$ cat src/rtl/solve_seq.sv
// solve_seq: debounced button sequencer that requests a solve, captures the move list and steps through it
// Ports: clk/rst (sync, active-high); btn[4:0] raw buttons {next,prev,home,play,solve};
//        slv_start/slv_done/slv_ok/slv_cnt/slv_ord solver handshake and result;
//        comp/cnt/num/move/move_vld/playing/err display-side status.
module solve_seq #(
  parameter int MAX_MOVES   = 13,
  parameter int CNT_W       = 5,
  parameter int DEB_CYC     = 1000,
  parameter int STEP_CYC    = 25000000,
  parameter int TIMEOUT_CYC = 100000000
) (
  input  logic                   clk,
  input  logic                   rst,
  input  logic [4:0]             btn,
  output logic                   slv_start,
  input  logic                   slv_done,
  input  logic                   slv_ok,
  input  logic [CNT_W-1:0]       slv_cnt,
  input  logic [2*MAX_MOVES-1:0] slv_ord,
  output logic                   comp,
  output logic [CNT_W-1:0]       cnt,
  output logic [CNT_W-1:0]       num,
  output logic [1:0]             move,
  output logic                   move_vld,
  output logic                   playing,
  output logic                   err
);
  localparam int DW = $clog2(DEB_CYC + 1);
  localparam int SW = $clog2(STEP_CYC + 1);
  localparam int TW = $clog2(TIMEOUT_CYC + 1);
  localparam logic [CNT_W-1:0] MAXC = CNT_W'(MAX_MOVES);
  typedef enum logic [2:0] {S_IDLE, S_REQ, S_WAIT, S_SHOW, S_PLAY, S_FAIL} state_t;
  state_t                 st_q;
  logic [4:0]             s1_q, s2_q, deb_q, ev_q;
  logic [DW-1:0]          dc_q [5];
  logic [SW-1:0]          step_q;
  logic [TW-1:0]          to_q;
  logic [2*MAX_MOVES-1:0] ord_q;
  logic [CNT_W-1:0]       num1;
  logic                   sol, hom, ply, prv, nxt;
  // Debounced level only follows the synchronized input after DEB_CYC equal samples;
  // the press pulse fires on the accepted 0->1 transition.
  always_ff @(posedge clk) begin
    if (rst) begin
      s1_q  <= '0;
      s2_q  <= '0;
      deb_q <= '0;
      ev_q  <= '0;
      for (int k = 0; k < 5; k++) dc_q[k] <= '0;
    end else begin
      s1_q <= btn;
      s2_q <= s1_q;
      ev_q <= '0;
      for (int k = 0; k < 5; k++)
        if (s2_q[k] == deb_q[k]) dc_q[k] <= '0;
        else if (dc_q[k] == DW'(DEB_CYC - 1)) begin
          dc_q[k]  <= '0;
          deb_q[k] <= s2_q[k];
          ev_q[k]  <= s2_q[k];
        end else dc_q[k] <= dc_q[k] + 1'b1;
    end
  end
  // Priority solve > home > play > prev > next; lower ones are dropped.
  always_comb begin
    sol  = ev_q[0];
    hom  = ev_q[2] & ~ev_q[0];
    ply  = ev_q[1] & ~ev_q[0] & ~ev_q[2];
    prv  = ev_q[3] & ~|ev_q[2:0];
    nxt  = ev_q[4] & ~|ev_q[3:0];
    num1 = num + 1'b1;
  end
  always_ff @(posedge clk) begin
    if (rst) begin
      st_q      <= S_IDLE;
      slv_start <= 1'b0;
      comp      <= 1'b0;
      cnt       <= '0;
      num       <= '0;
      playing   <= 1'b0;
      err       <= 1'b0;
      ord_q     <= '0;
      to_q      <= '0;
      step_q    <= '0;
    end else begin
      slv_start <= 1'b0;
      case (st_q)
        S_IDLE, S_FAIL: if (sol) begin
          st_q      <= S_REQ;
          slv_start <= 1'b1;
        end
        S_REQ: begin
          comp <= 1'b0;
          err  <= 1'b0;
          num  <= '0;
          cnt  <= '0;
          to_q <= '0;
          st_q <= S_WAIT;
        end
        S_WAIT:
          if (slv_done) begin
            if (slv_ok) begin
              cnt   <= slv_cnt > MAXC ? MAXC : slv_cnt;
              ord_q <= slv_ord;
              comp  <= 1'b1;
              num   <= '0;
              st_q  <= S_SHOW;
            end else begin
              err  <= 1'b1;
              st_q <= S_FAIL;
            end
          end else if (to_q == TW'(TIMEOUT_CYC - 1)) begin
            err  <= 1'b1;
            st_q <= S_FAIL;
          end else to_q <= to_q + 1'b1;
        S_SHOW:
          if (sol) begin
            st_q      <= S_REQ;
            slv_start <= 1'b1;
          end else if (hom) num <= '0;
          else if (ply) begin
            if (num < cnt) begin
              st_q    <= S_PLAY;
              playing <= 1'b1;
              step_q  <= '0;
            end
          end else if (prv) begin
            if (num != '0) num <= num - 1'b1;
          end else if (nxt && num < cnt) num <= num1;
        S_PLAY:
          if (sol) begin
            st_q      <= S_REQ;
            slv_start <= 1'b1;
            playing   <= 1'b0;
          end else if (ply) begin
            st_q    <= S_SHOW;
            playing <= 1'b0;
          end else if (hom | prv | nxt) begin
            step_q <= '0;
            if (hom) num <= '0;
            else if (prv) begin
              if (num != '0) num <= num - 1'b1;
            end else begin
              num <= num1;
              if (num1 == cnt) begin
                st_q    <= S_SHOW;
                playing <= 1'b0;
              end
            end
          end else if (step_q == SW'(STEP_CYC - 1)) begin
            step_q <= '0;
            num    <= num1;
            if (num1 == cnt) begin
              st_q    <= S_SHOW;
              playing <= 1'b0;
            end
          end else step_q <= step_q + 1'b1;
        default: st_q <= S_IDLE;
      endcase
    end
  end
  always_comb begin
    move_vld = comp && num < cnt;
    move     = 2'b00;
    for (int k = 0; k < MAX_MOVES; k++)
      if (move_vld && num == CNT_W'(k)) move = ord_q[2*k +: 2];
  end
endmodule

$ cat config.mk
export PLATFORM = ihp-sg13g2
export DESIGN_NAME = solve_seq
export DESIGN_NICKNAME = d
export VERILOG_FILES = /design/src/rtl/solve_seq.sv
export SDC_FILE = /design/constraint.sdc
export NUM_CORES = 1
export LEC_CHECK = 0
export BUFFER_PORTS_ARGS = -buffer_cell sg13g2_buf_2
export CORE_MARGIN = 18
export CORE_UTILIZATION = 50
export CTS_CLUSTER_DIAMETER = 60
export DETAILED_ROUTE_END_ITERATION = 10
export PLACE_DENSITY = 0.7
export SLEW_MARGIN = 10
export SYNTH_ARGS = -nofsm -noshare
export SYNTH_HDL_FRONTEND = slang
export SYNTH_SLANG_ARGS = --single-unit
$ cat constraint.sdc
create_clock -name clk -period 3.9 [get_ports clk]
set_input_delay 0.39 -clock clk [delete_from_list [all_inputs] [get_ports clk]]
set_output_delay 0.39 -clock clk [all_outputs]
set_load 0.1 [all_outputs]
==> PnR_summary.wiki, run 1 <==
{| class="wikitable"
! Metric !! Value
|-
| Clock Skews || approximately 0.0070 ns
|-
| Clock period minus worst slack || between 2 and 2.5 ns
|-
| Total power consumption of the routed design || 4.49 mW
|-
| Post-Route WL || around 24000 um
|-
| Largest net degree at the start of global routing || 17
|-
| Die footprint || about 0.045 mm2
|-
| # setup viols final || 0
|-
| Count of filler cells inserted in the layout || ~1600
|-
| Final design instance area without fill || between 0.015 and 0.02 mm2
|-
| Clock Sinks || ~160
|-
| Io pins || 57
|-
| Root cell of the clock tree || sg13g2_buf_8
|-
| Antenna-violating nets left || 0
|-
| Number of buffers inserted by post-CTS setup repair || 0
|-
| Routed via count divided by cell count || 5.45
|-
| Overflow left after global routing || 0
|-
| Number of warnings reported in the yosys synthesis log || 1
|-
| Worst Slack Setup Final || ~1.7 ns
|-
| Via count of the first global-routing pass || 6702
|-
| Clock network latency to the later pin of the worst-skew pair || around 0.37 ns
|-
| Die height || roughly 210 um
|-
| Data arrival time of the critical path || between 1.5 and 2 ns
|-
| Number of violations reported at the end of detailed-routing iteration 0 || 243
|-
| Area grow syn2layout || 18.2%
|-
| Count of vias placed by the detailed router || ~6600
|-
| Highest attainable clock frequency || 453 MHz
|-
| Antenna violations before repair || 0
|-
| Post-layout nets || 1240
|-
| Combined area of all synthesized cells || 0.0157 mm2
|-
| Max-fanout violation count || 1
|-
| Measured slew at the worst slew-check pin || 0.419 ns
|-
| Post-cts gate resize count || 0
|-
| Die X || about 210 um
|-
| Post-route DRC || 0
|-
| Sum Neg Setup Slack || 0 ns
|-
| Number of pins with negative max-slew slack in the final report || 0
|-
| Clock H-tree levels || 5
|-
| First-pass GRT wire length || about 40000 um
|-
| Placed Cells incl. Taps || around 1100
|-
| Dominant register cell in the synthesized netlist || sg13g2_dfrbpq_1
|-
| Starting density of the core || 0.511
|-
| Class of the most critical setup path || reg -> out
|-
| Proportion of synthesized chip area in sequential cells || 0.512
|-
| Clk slew on worst S/H paths || 0.03 ns
|-
| Clock tree buffer depth || 3
|-
| Number of antenna cells inserted || 0
|-
| Biggest area contributors in the synthesized netlist || sg13g2_dfrbpq_1 (51%), sg13g2_nor2_1 (6.1%), sg13g2_nand2_1 (5.3%)
|-
| IR Drop Worst-Case VDD || between 0.002 and 0.0025 V
|-
| Total Routing Usage GR || 0.0736
|-
| Pwr/cell area || ~240 mW/mm2
|-
| Sum of net half-perimeters after detailed placement || ~18000 um
|-
| CP Max Fanout || 8
|-
| Critical path capture point type || primary output
|-
| Number of buffers inserted for hold repair after clock tree synthesis || 0
|-
| Count of inserted tapcells || 0
|-
| Layout cell share with drive strength beyond 1 || 0.0973
|-
| Kind of path behind the tightest hold check || in -> reg
|-
| Number of cell rows || 46
|-
| Worst relative slew slack || 0.833
|-
| Metal4 Wirelength || 518 um
|-
| Number of maximum-capacitance constraint violations || 0
|-
| Inserted Clock Buffers || 49
|-
| Worst slack, placed || ~2.1 ns
|-
| Final Core Density || 0.604
|-
| Crit path launch type || register
|-
| Most frequent cells after synthesis || sg13g2_dfrbpq_1 (164), sg13g2_nor2_1 (131), sg13g2_nand2_1 (115), sg13g2_a21oi_1 (69), sg13g2_xnor2_1 (53)
|-
| Data required, critical path || 3.51 ns
|-
| CTS tree || done
|-
| Routed wire length per instance || 20.2 um
|-
| Synth Instances || approximately 960
|-
| Fin. Hold Viols || 0
|-
| First-pass iteration count of the detailed router || 5
|-
| Routed length on Metal3 || between 9000 and 10000 um
|-
| Minimum hold slack || 0.173 ns
|-
| Post-Place Cell Area || 0.0170 mm2
|-
| Flops & latches, synth || roughly 160
|-
| Share of the clock period used by the worst path || 0.567
|-
| Number of cells in the finished layout apart from fillers || between 1000 and 1500
|-
| Result of the run || finished with violations
|-
| Static leakage power || 852 nW
|-
| Number of distinct library cells after synthesis || 39
|-
| Core region area || 0.0307 mm2
|-
| Mean cell area of the mapped netlist || between 15 and 20 um2
|-
| Routability-driven placement congestion ratio || around 0.47
|-
| Setup repair after global routing missed its margin || no
|-
| Portion of synthesized cell area occupied by the leading cell type || 0.512
|-
| Cell accounting for the most synthesized area || sg13g2_dfrbpq_1
|-
| Metal2 routed wirelength after detailed routing || around 14000 um
|-
| Violations in the final reports || max-fanout violations
|-
| IO buf count || 55
|-
| Dominant cell by count in the synthesized netlist || sg13g2_dfrbpq_1
|}
-- worst paths after layout --
path	cells after the start	end	startpoint	slack [ns]
min reg2reg	1	s2_q[3]$_SDFF_PP0_	s1_q[3]$_SDFF_PP0_	0.26
max reg2reg	9	st_q[2]$_SDFFE_PP0P_	num[1]$_SDFFE_PP0P_	2.02
max	7	move[1]	num[1]$_SDFFE_PP0P_	1.69
min	2	s1_q[2]$_SDFF_PP0_	btn[2]	0.17
-- power by group --
group	switching, mW	internal [mW]
Sequential	0.0211	2.33
Combinational	0.246	0.128
Clock	0.540	1.22
-- state kept, by name, summed over array words and instances, names as in the netlist --
signal     cells
st_q           3
playing        1
s2_q           5
step_q        25
slv_start      1
comp           1
ord_q         26
num            5
to_q          27
err            1
dc_q          50
ev_q           5
s1_q           5
deb_q          5
cnt            4
-- placed cells by master (no fill, tap or decap), types with 2 or more instances in the layout --
cell / netlist / routed
sg13g2_a21o_1: 5 / 5
sg13g2_a21oi_1: 69 / 69
sg13g2_a21oi_2: 2 / 2
sg13g2_a221oi_1: 4 / 4
sg13g2_a22oi_1: 11 / 11
sg13g2_and2_1: 19 / 19
sg13g2_and3_1: 13 / 13
sg13g2_and4_1: 5 / 5
sg13g2_and4_2: 2 / 2
sg13g2_buf_1: 47 / 45
sg13g2_buf_16: 0 / 16
sg13g2_buf_2: 11 / 55
sg13g2_buf_8: 7 / 33
sg13g2_dfrbpq_1: 164 / 164
sg13g2_inv_1: 26 / 30
sg13g2_mux2_1: 6 / 6
sg13g2_mux4_1: 3 / 3
sg13g2_nand2_1: 115 / 115
sg13g2_nand2b_1: 24 / 24
sg13g2_nand2b_2: 2 / 2
sg13g2_nand3_1: 34 / 34
sg13g2_nand3b_1: 5 / 5
sg13g2_nand4_1: 35 / 35
sg13g2_nor2_1: 131 / 131
sg13g2_nor2_2: 3 / 3
sg13g2_nor2b_1: 21 / 21
sg13g2_nor3_1: 25 / 25
sg13g2_nor3_2: 2 / 2
sg13g2_nor4_1: 16 / 16
sg13g2_o21ai_1: 38 / 38
sg13g2_or2_1: 3 / 3
sg13g2_or3_1: 4 / 4
sg13g2_or4_1: 3 / 3
sg13g2_tiehi: 1 / 164
sg13g2_xnor2_1: 53 / 53
sg13g2_xor2_1: 39 / 39
-- critical path, stage by stage, from the launching register on --
cell	delay, ns
sg13g2_dfrbpq_1	0.24
sg13g2_buf_1	0.21
sg13g2_nor2b_1	0.14
sg13g2_o21ai_1	0.08
sg13g2_a22oi_1	0.34
sg13g2_nand2b_1	0.19
sg13g2_a21oi_1	0.04
sg13g2_buf_2	0.20
-- logic make-up after synthesis --
group | count (synthesis) | share of synthesized area
AND/OR/NAND/NOR | 464 | 0.257
flip-flops | 164 | 0.512
AO/OA/AOI/OAI | 129 | 0.0790
buffers and inverters | 96 | 0.0522
XOR/XNOR | 92 | 0.0850
multiplexers | 9 | 0.0142
other | 2 | 0.000924
-- metal layers --
metal | vias to the layer above | track usage | share of wire
Metal1 | 3664 | - | -
Metal2 | 2811 | 0.193 | 0.57
Metal3 | 77 | 0.109 | 0.41
Metal4 | 0 | 0.00234 | 0.021
Metal5 | - | 0 | 0
-- area by class of cell --
| class | count | area (um2) | share of cell area |
|---|---|---|---|
| clock inverter | 4 | 21.8 | 0.00117 |
| timing repair buffer | 100 | 826 | 0.0445 |
| inverter | 26 | 142 | 0.00762 |
| clock buffer | 49 | 1500 | 0.0810 |
| multi-input combinational | 694 | 6840 | 0.368 |
| tie | 165 | 1200 | 0.0645 |
| sequential | 164 | 8030 | 0.433 |
Power figures use the tool's default switching activity.
==> run 2: changes to the inputs <==
ABC_AREA = 1   (was not set)
clock period = 2.2 ns   (was 3.9 ns; I/O delays follow)
==> PnR_summary.wiki, run 2 <==
{| class="wikitable"
! Metric !! Value
|-
| Largest net degree at the start of global routing || 17 (unchanged)
|-
| Pwr/cell area || 450 mW/mm2 (was 242 mW/mm2)
|-
| Number of antenna cells inserted || 0 (unchanged)
|-
| Portion of synthesized cell area occupied by the leading cell type || 0.530 (was 0.512)
|-
| Data arrival time of the critical path || 1.80 ns (was 1.82 ns)
|-
| Die X || 210 um (was 213 um)
|-
| Post-route DRC || 0 (unchanged)
|-
| Number of pins with negative max-slew slack in the final report || 0 (unchanged)
|-
| Number of buffers inserted by post-CTS setup repair || 0 (unchanged)
|-
| Count of vias placed by the detailed router || 6780 (was 6552)
|-
| Hold Path Stages || 3 (was 2)
|-
| Kind of path behind the tightest hold check || in -> reg (unchanged)
|-
| Die footprint || 0.0442 mm2 (was 0.0455 mm2)
|-
| Number of cell rows || 45 (was 46)
|-
| Result of the run || finished with violations (unchanged)
|-
| Class of the most critical setup path || reg -> out (unchanged)
|-
| Number of violations reported at the end of detailed-routing iteration 0 || 297 (was 243)
|-
| Worst relative slew slack || 0.827 (was 0.833)
|-
| Clock Sinks || 164 (unchanged)
|-
| Count of inserted tapcells || 0 (unchanged)
|-
| Internal || 6.62 mW (was 3.68 mW)
|-
| Clock H-tree levels || 5 (unchanged)
|-
| Number of warnings reported in the yosys synthesis log || 1 (unchanged)
|-
| # setup viols final || 0 (unchanged)
|-
| Share of the clock period used by the worst path || 0.917
|-
| Most frequent cells after synthesis || sg13g2_dfrbpq_1 (164), sg13g2_nor2_1 (144), sg13g2_inv_1 (128), sg13g2_nor3_1 (89), sg13g2_nand2_1 (82) (was sg13g2_dfrbpq_1 (164), sg13g2_nor2_1 (131), sg13g2_nand2_1 (115), sg13g2_a21oi_1 (69), sg13g2_xnor2_1 (53))
|-
| Number of maximum-capacitance constraint violations || 0 (unchanged)
|-
| Core region area || 0.0296 mm2 (was 0.0307 mm2)
|-
| Clock tree buffer depth || 3 (unchanged)
|-
| Clk slew on worst S/H paths || 0.02 ns (was 0.03 ns)
|-
| CP Cell Sequence || inv_2 > nand2_1 > nand2_1 > nand3_1 > nand2_1 > and2_1 > nand2_2 > inv_4 > nand2_2 > nor2_2 > nand3_1 > nand3_1 > nor2_1 > nand2_1 > buf_4 (was buf_1 > nor2b_1 > o21ai_1 > a22oi_1 > nand2b_1 > a21oi_1 > buf_2)
|-
| Clock period minus worst slack || 2.02 ns
|-
| Routed length on Metal3 || 10800 um (was 9830 um)
|-
| Data required, critical path || 1.98 ns (was 3.51 ns)
|-
| Metal2 routed wirelength after detailed routing || 13100 um (was 13900 um)
|-
| Most repeated library cell on the critical path || sg13g2_nand2_1
|-
| Setup repair after global routing missed its margin || yes (was no)
|-
| Worst reg2reg setup slack || 0.48 ns (was 2.02 ns)
|-
| Clock Power Share || 0.372 (was 0.392)
|-
| Synth Instances || 1001 (was 956)
|-
| Inserted Clock Buffers || 49 (unchanged)
|-
| Post-Route WL || 24200 um (about the same)
|-
| Highest attainable clock frequency || between 400 and 500 MHz
|-
| Die height || 210 um (was 213 um)
|-
| Post-layout nets || 1330 (was 1240)
|-
| Proportion of power drawn by combinational gates || 0.117 (was 0.083)
|-
| R2r endpoint || step_q[20]$_SDFFE_PP0P_ (was st_q[2]$_SDFFE_PP0P_)
|-
| HP Start || slv_ord[5] (was btn[2])
|-
| Total Routing Usage GR || 0.0749 (was 0.0736)
|-
| IR Drop Worst-Case VDD || 0.00745 V (was 0.00232 V)
|-
| Flops & latches, synth || 164 (unchanged)
|-
| Simple-gate share of the synthesized area || 0.298 (was 0.257)
|-
| IO buf count || 55 (unchanged)
|-
| Combined area of all synthesized cells || 0.0152 mm2 (was 0.0157 mm2)
|-
| Layout cell share with drive strength beyond 1 || 0.126 (was 0.0973)
|-
| Io pins || 57 (unchanged)
|-
| Crit path launch type || register (unchanged)
|-
| Sequential fraction of design power || 0.511 (was 0.524)
|-
| Largest registers || dc_q x50, to_q x27, ord_q x26 (unchanged)
|-
| RR Startpoint || st_q[0]$_SDFFE_PP0P_ (was num[1]$_SDFFE_PP0P_)
|-
| Routed via count divided by cell count || 5.25 (was 5.45)
|-
| Commonest cells after routing, fill and taps aside || sg13g2_tiehi (164), sg13g2_dfrbpq_1 (160), sg13g2_nor2_1 (143) (was sg13g2_dfrbpq_1 (164), sg13g2_tiehi (164), sg13g2_nor2_1 (131))
|-
| Critical path capture point type || primary output (unchanged)
|-
| Via count of the first global-routing pass || 7161 (was 6702)
|-
| Uppermost layer routed || Metal5 (was Metal4)
|-
| Most frequent standard cell in the layout excluding fill and tap cells || sg13g2_tiehi
|-
| Cell with the biggest individual delay on the critical path || sg13g2_dfrbpq_2 (was sg13g2_a22oi_1)
|-
| Dominant cell by count in the synthesized netlist || sg13g2_dfrbpq_1 (unchanged)
|-
| First-pass GRT wire length || 40200 um (about the same)
|-
| Sw frac || 0.208 (was 0.180)
|-
| Metal4 Wirelength || 321 um (was 518 um)
|-
| Static leakage power || 777 nW (was 852 nW)
|-
| Number of distinct library cells after synthesis || 34 (was 39)
|-
| Clock Skews || 0.00571 ns (was 0.00699 ns)
|-
| Violations in the final reports || max-fanout violations (unchanged)
|-
| Largest family of logic cells by synthesized area || simple AND/OR/NAND/NOR gates (unchanged)
|-
| CTS tree || done (unchanged)
|-
| First-pass iteration count of the detailed router || 4 (was 5)
|-
| Antenna violations before repair || 0 (unchanged)
|-
| Fin. Hold Viols || 0 (unchanged)
|-
| Routed wire length per instance || 18.7 um (was 20.2 um)
|-
| Minimum hold slack || 0.0236 ns (was 0.173 ns)
|-
| Worst Slack Setup Final || 0.183 ns (was 1.69 ns)
|-
| Sum of net half-perimeters after detailed placement || 18600 um (was 18300 um)
|-
| Net switching power || 1.74 mW (was 0.807 mW)
|-
| Max-fanout violation count || 1 (unchanged)
|-
| Area grow syn2layout || 22.4% (was 18.2%)
|-
| Largest incremental delay on the critical path || 0.23 ns (was 0.34 ns)
|-
| Cell accounting for the most synthesized area || sg13g2_dfrbpq_1 (unchanged)
|-
| Biggest area contributors in the synthesized netlist || sg13g2_dfrbpq_1 (53%), sg13g2_nor2_1 (6.9%), sg13g2_nor3_1 (5.3%) (was sg13g2_dfrbpq_1 (51%), sg13g2_nor2_1 (6.1%), sg13g2_nand2_1 (5.3%))
|-
| Routability-driven placement congestion ratio || 0.519 (was 0.470)
|-
| Register name with the most flops || dc_q (unchanged)
|-
| Starting density of the core || 0.513 (was 0.511)
|-
| Number of flip-flops in the largest register || 50 (unchanged)
|-
| CP Max Fanout || 8 (unchanged)
|-
| Overflow left after global routing || 0 (unchanged)
|-
| Number of cells in the finished layout apart from fillers || 1292 (was 1202)
|-
| Root cell of the clock tree || sg13g2_buf_8 (unchanged)
|-
| Antenna-violating nets left || 0 (unchanged)
|-
| Compound-cell area share of the yosys netlist || 0.0837 (was 0.0790)
|-
| Measured slew at the worst slew-check pin || 0.434 ns (was 0.419 ns)
|-
| Placed Cells incl. Taps || 1225 (was 1149)
|-
| Proportion of synthesized chip area in sequential cells || 0.530 (was 0.512)
|-
| Mean cell area of the mapped netlist || 15.1 um2 (was 16.4 um2)
|-
| Min-Delay Endpoint || ord_q[5]$_SDFFE_PP0P_ (was s1_q[2]$_SDFF_PP0_)
|-
| Dominant register cell in the synthesized netlist || sg13g2_dfrbpq_1 (unchanged)
|-
| Share of the synthesized netlist area taken by xor and xnor gates || 0.0134 (was 0.0850)
|-
| Logic depth of the worst register-to-register path || 9 (unchanged)
|-
| Post-synthesis mux area share || 0 (was 0.0142)
|-
| Clock network latency to the later pin of the worst-skew pair || 0.37 ns (about the same)
|-
| Worst slack, placed || 0.483 ns (was 2.05 ns)
|}
-- run 2: cell types whose count changed after synthesis, sizes merged, moves of 24 or more --
cell	delta
xor2	-36
xnor2	-42
nand3	+24
nor2b	+27
nor3	+76
buf	-40
inv	+114
-- run 2: stage by stage --
step	setup TNS [ns]	cell area [um2]	utilization	power [mW]
5_1_grt	-0.0275	18600	0.628	8.66
6_report	0	18600	0.628	8.36
2_1_floorplan	0	16400	-	5.08
3_3_place_gp	0	16800	0.568	5.25
3_5_place_dp	0	16800	0.568	5.26
4_1_cts	0	18500	0.626	8.39
-- run 2: final cells by class --
type                       count  area, um2
clock inverter                 4       21.8
inverter                     140        798
sequential                   164       8040
clock buffer                  49       1500
timing repair buffer         105       1010
fill                        1545      11000
multi-input combinational    665       5990
tie                          165       1200
-- run 2: repair_timing --
item,in CTS,in global routing
setup endpoints to repair,0,2
hold buffers,12,2
gates resized for setup,0,4
endpoints found under the hold margin,12,2
-- run 2: kinds of logic after synthesis --
group	count (synthesis)
and+or+nand+nor	514
other	2
buffers and inverters	170
AOI/OAI and AO/OA	137
xor gates and xnor gates	14
DFF	164
-- run 2: per-layer routing --
| metal | vias to the layer above | GRT usage |
|---|---|---|
| Metal4 | 2 | 0 |
| Metal1 | 3828 | - |
| Metal5 | - | 0 |
| Metal3 | 78 | 0.123 |
| Metal2 | 2872 | 0.183 |
-- run 2: how the worst max path moves through the flow --
stage	start	to	slack [ns]	cells past startpoint
4_1_cts	num[1]$_SDFFE_PP0P_	move[0]	0.06	15
2_1_floorplan	num[4]$_SDFFE_PP0P_	move[0]	0.009	11
6_report	num[1]$_SDFFE_PP0P_	move[1]	0.18	15
5_1_grt	num[1]$_SDFFE_PP0P_	move[1]	-0.03	13
3_5_place_dp	num[1]$_SDFFE_PP0P_	move[0]	0.48	15
3_3_place_gp	num[1]$_SDFFE_PP0P_	move[0]	0.55	15
-- run 2: worst max-delay path, delay by kind of cell (launching register included) --
kind | cells | cell delay (ns)
buffers and inverters | 3 | 0.28
flip-flops | 1 | 0.23
AND/OR/NAND/NOR | 12 | 0.93
-- run 2: power by group through the flow --
stage          registers [mW]  clock network, mW  logic (mW)
2_1_floorplan            4.41                  0       0.670
3_3_place_gp             4.30                  0       0.954
3_5_place_dp             4.30                  0       0.956
4_1_cts                  4.27               3.15       0.972
5_1_grt                  4.28               3.29        1.09
6_report                 4.27               3.11       0.977
==> run 3: changes to the inputs <==
==> constraint.sdc (replaced) <==
create_clock -name clk -period 2.2 [get_ports clk]
set_input_delay 0.11 -clock clk [delete_from_list [all_inputs] [get_ports clk]]
set_output_delay 0.11 -clock clk [all_outputs]
set_load 0.1 [all_outputs]
==> PnR_summary.wiki, run 3 (synthesized netlist as in run 2, its figures left out) <==
{| class="wikitable"
! Metric !! Value
|-
| Starting density of the core || 0.513 (unchanged)
|-
| Clk slew on worst S/H paths || 0.03 ns (was 0.02 ns)
|-
| Fin. Hold Viols || 0 (unchanged)
|-
| Overflow left after global routing || 0 (unchanged)
|-
| Number of buffers inserted by post-CTS setup repair || 0 (unchanged)
|-
| CP Max Fanout || 8 (unchanged)
|-
| Antenna-violating nets left || 0 (unchanged)
|-
| Number of cell rows || 45 (unchanged)
|-
| Setup repair after global routing missed its margin || yes (unchanged)
|-
| Largest incremental delay on the critical path || 0.27 ns (was 0.23 ns)
|-
| Sum of net half-perimeters after detailed placement || 19500 um (was 18600 um)
|-
| Die footprint || 0.0442 mm2 (unchanged)
|-
| Number of violations reported at the end of detailed-routing iteration 0 || 337 (was 297)
|-
| Number of flip-flops in the largest register || 50 (unchanged)
|-
| Clock network latency to the later pin of the worst-skew pair || 0.38 ns (was 0.37 ns)
|-
| Total area of sequential cells || 0.00804 mm2 (unchanged)
|-
| Uppermost layer routed || Metal4 (was Metal5)
|-
| Core region area || 0.0296 mm2 (unchanged)
|-
| Post-route DRC || 0 (unchanged)
|-
| Clock period minus worst slack || 2.07 ns (was 2.02 ns)
|-
| Largest net degree at the start of global routing || 17 (unchanged)
|-
| CTS tree || done (unchanged)
|-
| CP Cell Sequence || nand2_1 > nand2_1 > nand3_1 > nand2_1 > and2_1 > nand2_2 > inv_2 > nand2_2 > nor2_2 > nand3_1 > nand3_1 > nor2_1 > nand2_1 > buf_4 (was inv_2 > nand2_1 > nand2_1 > nand3_1 > nand2_1 > and2_1 > nand2_2 > inv_4 > nand2_2 > nor2_2 > nand3_1 > nand3_1 > nor2_1 > nand2_1 > buf_4)
|-
| Largest registers || dc_q x50, to_q x27, ord_q x26 (unchanged)
|-
| Proportion of power drawn by combinational gates || 0.119 (was 0.117)
|-
| Area grow syn2layout || 24.8% (was 22.4%)
|-
| Routed via count divided by cell count || 5.34 (was 5.25)
|-
| Root cell of the clock tree || sg13g2_buf_8 (unchanged)
|-
| Count of vias placed by the detailed router || 7023 (was 6780)
|-
| Routed length on Metal3 || 10600 um (was 10800 um)
|-
| Total power consumption of the routed design || 8.40 mW (was 8.36 mW)
|-
| Result of the run || finished with violations (unchanged)
|-
| Count of filler cells inserted in the layout || 1517 (was 1545)
|-
| Routability-driven placement congestion ratio || 0.487 (was 0.519)
|-
| Antenna violations before repair || 0 (unchanged)
|-
| Commonest cells after routing, fill and taps aside || sg13g2_tiehi (164), sg13g2_dfrbpq_1 (160), sg13g2_nor2_1 (144) (was sg13g2_tiehi (164), sg13g2_dfrbpq_1 (160), sg13g2_nor2_1 (143))
|-
| Number of antenna cells inserted || 0 (unchanged)
|-
| Metal4 Wirelength || 613 um (was 321 um)
|-
| Most frequent standard cell in the layout excluding fill and tap cells || sg13g2_tiehi (unchanged)
|-
| Clock tree buffer depth || 3 (unchanged)
|-
| Total Routing Usage GR || 0.0789 (was 0.0749)
|-
| Data required, critical path || 2.09 ns (was 1.98 ns)
|-
| Number of maximum-capacitance constraint violations || 0 (unchanged)
|-
| Minimum hold slack || 0.0324 ns (was 0.0236 ns)
|-
| First-pass GRT wire length || 41800 um (was 40200 um)
|-
| Data arrival time of the critical path || 1.96 ns (was 1.80 ns)
|-
| Sw frac || 0.209 (was 0.208)
|-
| Die height || 210 um (unchanged)
|-
| Kind of path behind the tightest hold check || in -> reg (unchanged)
|-
| Internal || 6.65 mW (was 6.62 mW)
|-
| Post-Route WL || 25700 um (was 24200 um)
|-
| Number of pins with negative max-slew slack in the final report || 0 (unchanged)
|-
| Worst relative slew slack || 0.859 (was 0.827)
|-
| Routed wire length per instance || 19.5 um (was 18.7 um)
|-
| Worst reg2reg setup slack || 0.57 ns (was 0.48 ns)
|-
| Pwr/cell area || 444 mW/mm2 (was 450 mW/mm2)
|-
| Cell with the biggest individual delay on the critical path || sg13g2_dfrbpq_1 (was sg13g2_dfrbpq_2)
|-
| IO buf count || 55 (unchanged)
|-
| Sequential fraction of design power || 0.508 (was 0.511)
|-
| Static leakage power || 762 nW (was 777 nW)
|-
| Clock Sinks || 164 (unchanged)
|-
| Share of the clock period used by the worst path || 0.941 (was 0.917)
|-
| Count of inserted tapcells || 0 (unchanged)
|-
| Family of cells with the greatest summed delay on the critical path || simple AND/OR/NAND/NOR gates (unchanged)
|-
| Measured slew at the worst slew-check pin || 0.355 ns (was 0.434 ns)
|-
| Layout cell share with drive strength beyond 1 || 0.122 (was 0.126)
|-
| Metal2 routed wirelength after detailed routing || 14500 um (was 13100 um)
|-
| Post-layout nets || 1353 (was 1330)
|-
| Violations in the final reports || max-fanout violations (unchanged)
|-
| Highest attainable clock frequency || 483 MHz (was 496 MHz)
|-
| Most repeated library cell on the critical path || sg13g2_nand2_1 (unchanged)
|-
| Clock H-tree levels || 5 (unchanged)
|-
| Max-fanout violation count || 1 (unchanged)
|-
| Clock Skews || 0.0103 ns (was 0.00571 ns)
|-
| Net switching power || 1.76 mW (was 1.74 mW)
|-
| Crit path launch type || register (unchanged)
|-
| Clock Power Share || 0.373 (was 0.372)
|-
| Class of the most critical setup path || reg -> out (unchanged)
|-
| Io pins || 57 (unchanged)
|-
| Register name with the most flops || dc_q (unchanged)
|-
| Sum Neg Setup Slack || 0 ns (unchanged)
|-
| IR Drop Worst-Case VDD || 0.0106 V (was 0.00745 V)
|-
| Die X || 210 um (unchanged)
|-
| Via count of the first global-routing pass || 7025 (was 7161)
|-
| # setup viols final || 0 (unchanged)
|-
| Critical path capture point type || primary output (unchanged)
|-
| Multi-input logic area || 0.00599 mm2 (about the same)
|-
| Inserted Clock Buffers || 49 (unchanged)
|-
| First-pass iteration count of the detailed router || 4 (unchanged)
|-
| Worst Path Buf+Inv || 2 (was 3)
|}
-- run 3: cell types whose count changed in the layout (fill, tap and decap cells not counted) --
cell                  before  now
sg13g2_buf_8              34   33
sg13g2_inv_2               8    9
sg13g2_nor2_2              8    7
sg13g2_buf_2              54   53
sg13g2_nor2_1            143  144
sg13g2_buf_1              35   38
sg13g2_inv_4               4    3
sg13g2_dlygate4sd3_1      14   36
sg13g2_buf_4               1    2
-- run 3: what timing repair did --
item | in CTS | in global routing
hold endpoints to repair | 36 | 0
setup endpoints to repair | 0 | 2
hold buffers | 36 | 0
resized for setup | 0 | 2
-- run 3: layout make-up --
cell class                      instances  share of cell area
Inverter                              140              0.0420
Tie cell                              165              0.0633
Clock buffer                           50              0.0799
Timing Repair Buffer                  128              0.0722
Sequential cell                       164               0.425
Clock inverter                          4             0.00115
Multi-Input combinational cell        665               0.317
-- run 3: path summary, 6_finish.rpt --
| path | cells after the start | end | startpoint |
|---|---|---|---|
| max reg2reg | 13 | to_q[14]$_SDFFE_PP0P_ | to_q[0]$_SDFFE_PP0P_ |
| max | 14 | move[1] | cnt[1]$_SDFFE_PP0P_ |
| min reg2reg | 1 | s2_q[4]$_SDFF_PP0_ | s1_q[4]$_SDFF_PP0_ |
| min | 3 | cnt[2]$_SDFFE_PP0P_ | slv_cnt[4] |
-- run 3: metrics by stage --
stage	cells	setup WS [ns]	util	area, um2
floorplan	1164	0.0400	-	16400
global placement	1226	0.532	0.568	16800
detailed placement	1226	0.526	0.568	16800
CTS	1316	0.0777	0.640	18900
global route	1316	-0.0235	0.640	18900
finish	1316	0.130	0.640	18900
-- run 3: routing by layer --
layer | vias to the layer above | track usage
Metal1 | 3879 | -
Metal2 | 3023 | 0.205
Metal3 | 121 | 0.119
Metal4 | 0 | 0.000798
Metal5 | - | 0
-- run 3: worst min-delay path: cells and delay by family --
kind / cells / cell delay, ns
compound gates: 1 / 0.10
buf+inv: 1 / 0.06
simple gates: 1 / 0.06
-- run 3: power groups by stage --
stage | Sequential [mW] | Combinational, mW | Clock (mW)
6_report | 4.27 | 1.00 | 3.13
5_1_grt | 4.28 | 1.10 | 3.31
4_1_cts | 4.27 | 0.995 | 3.17
3_5_place_dp | 4.30 | 0.954 | 0
3_3_place_gp | 4.30 | 0.949 | 0
2_1_floorplan | 4.40 | 0.664 | 0
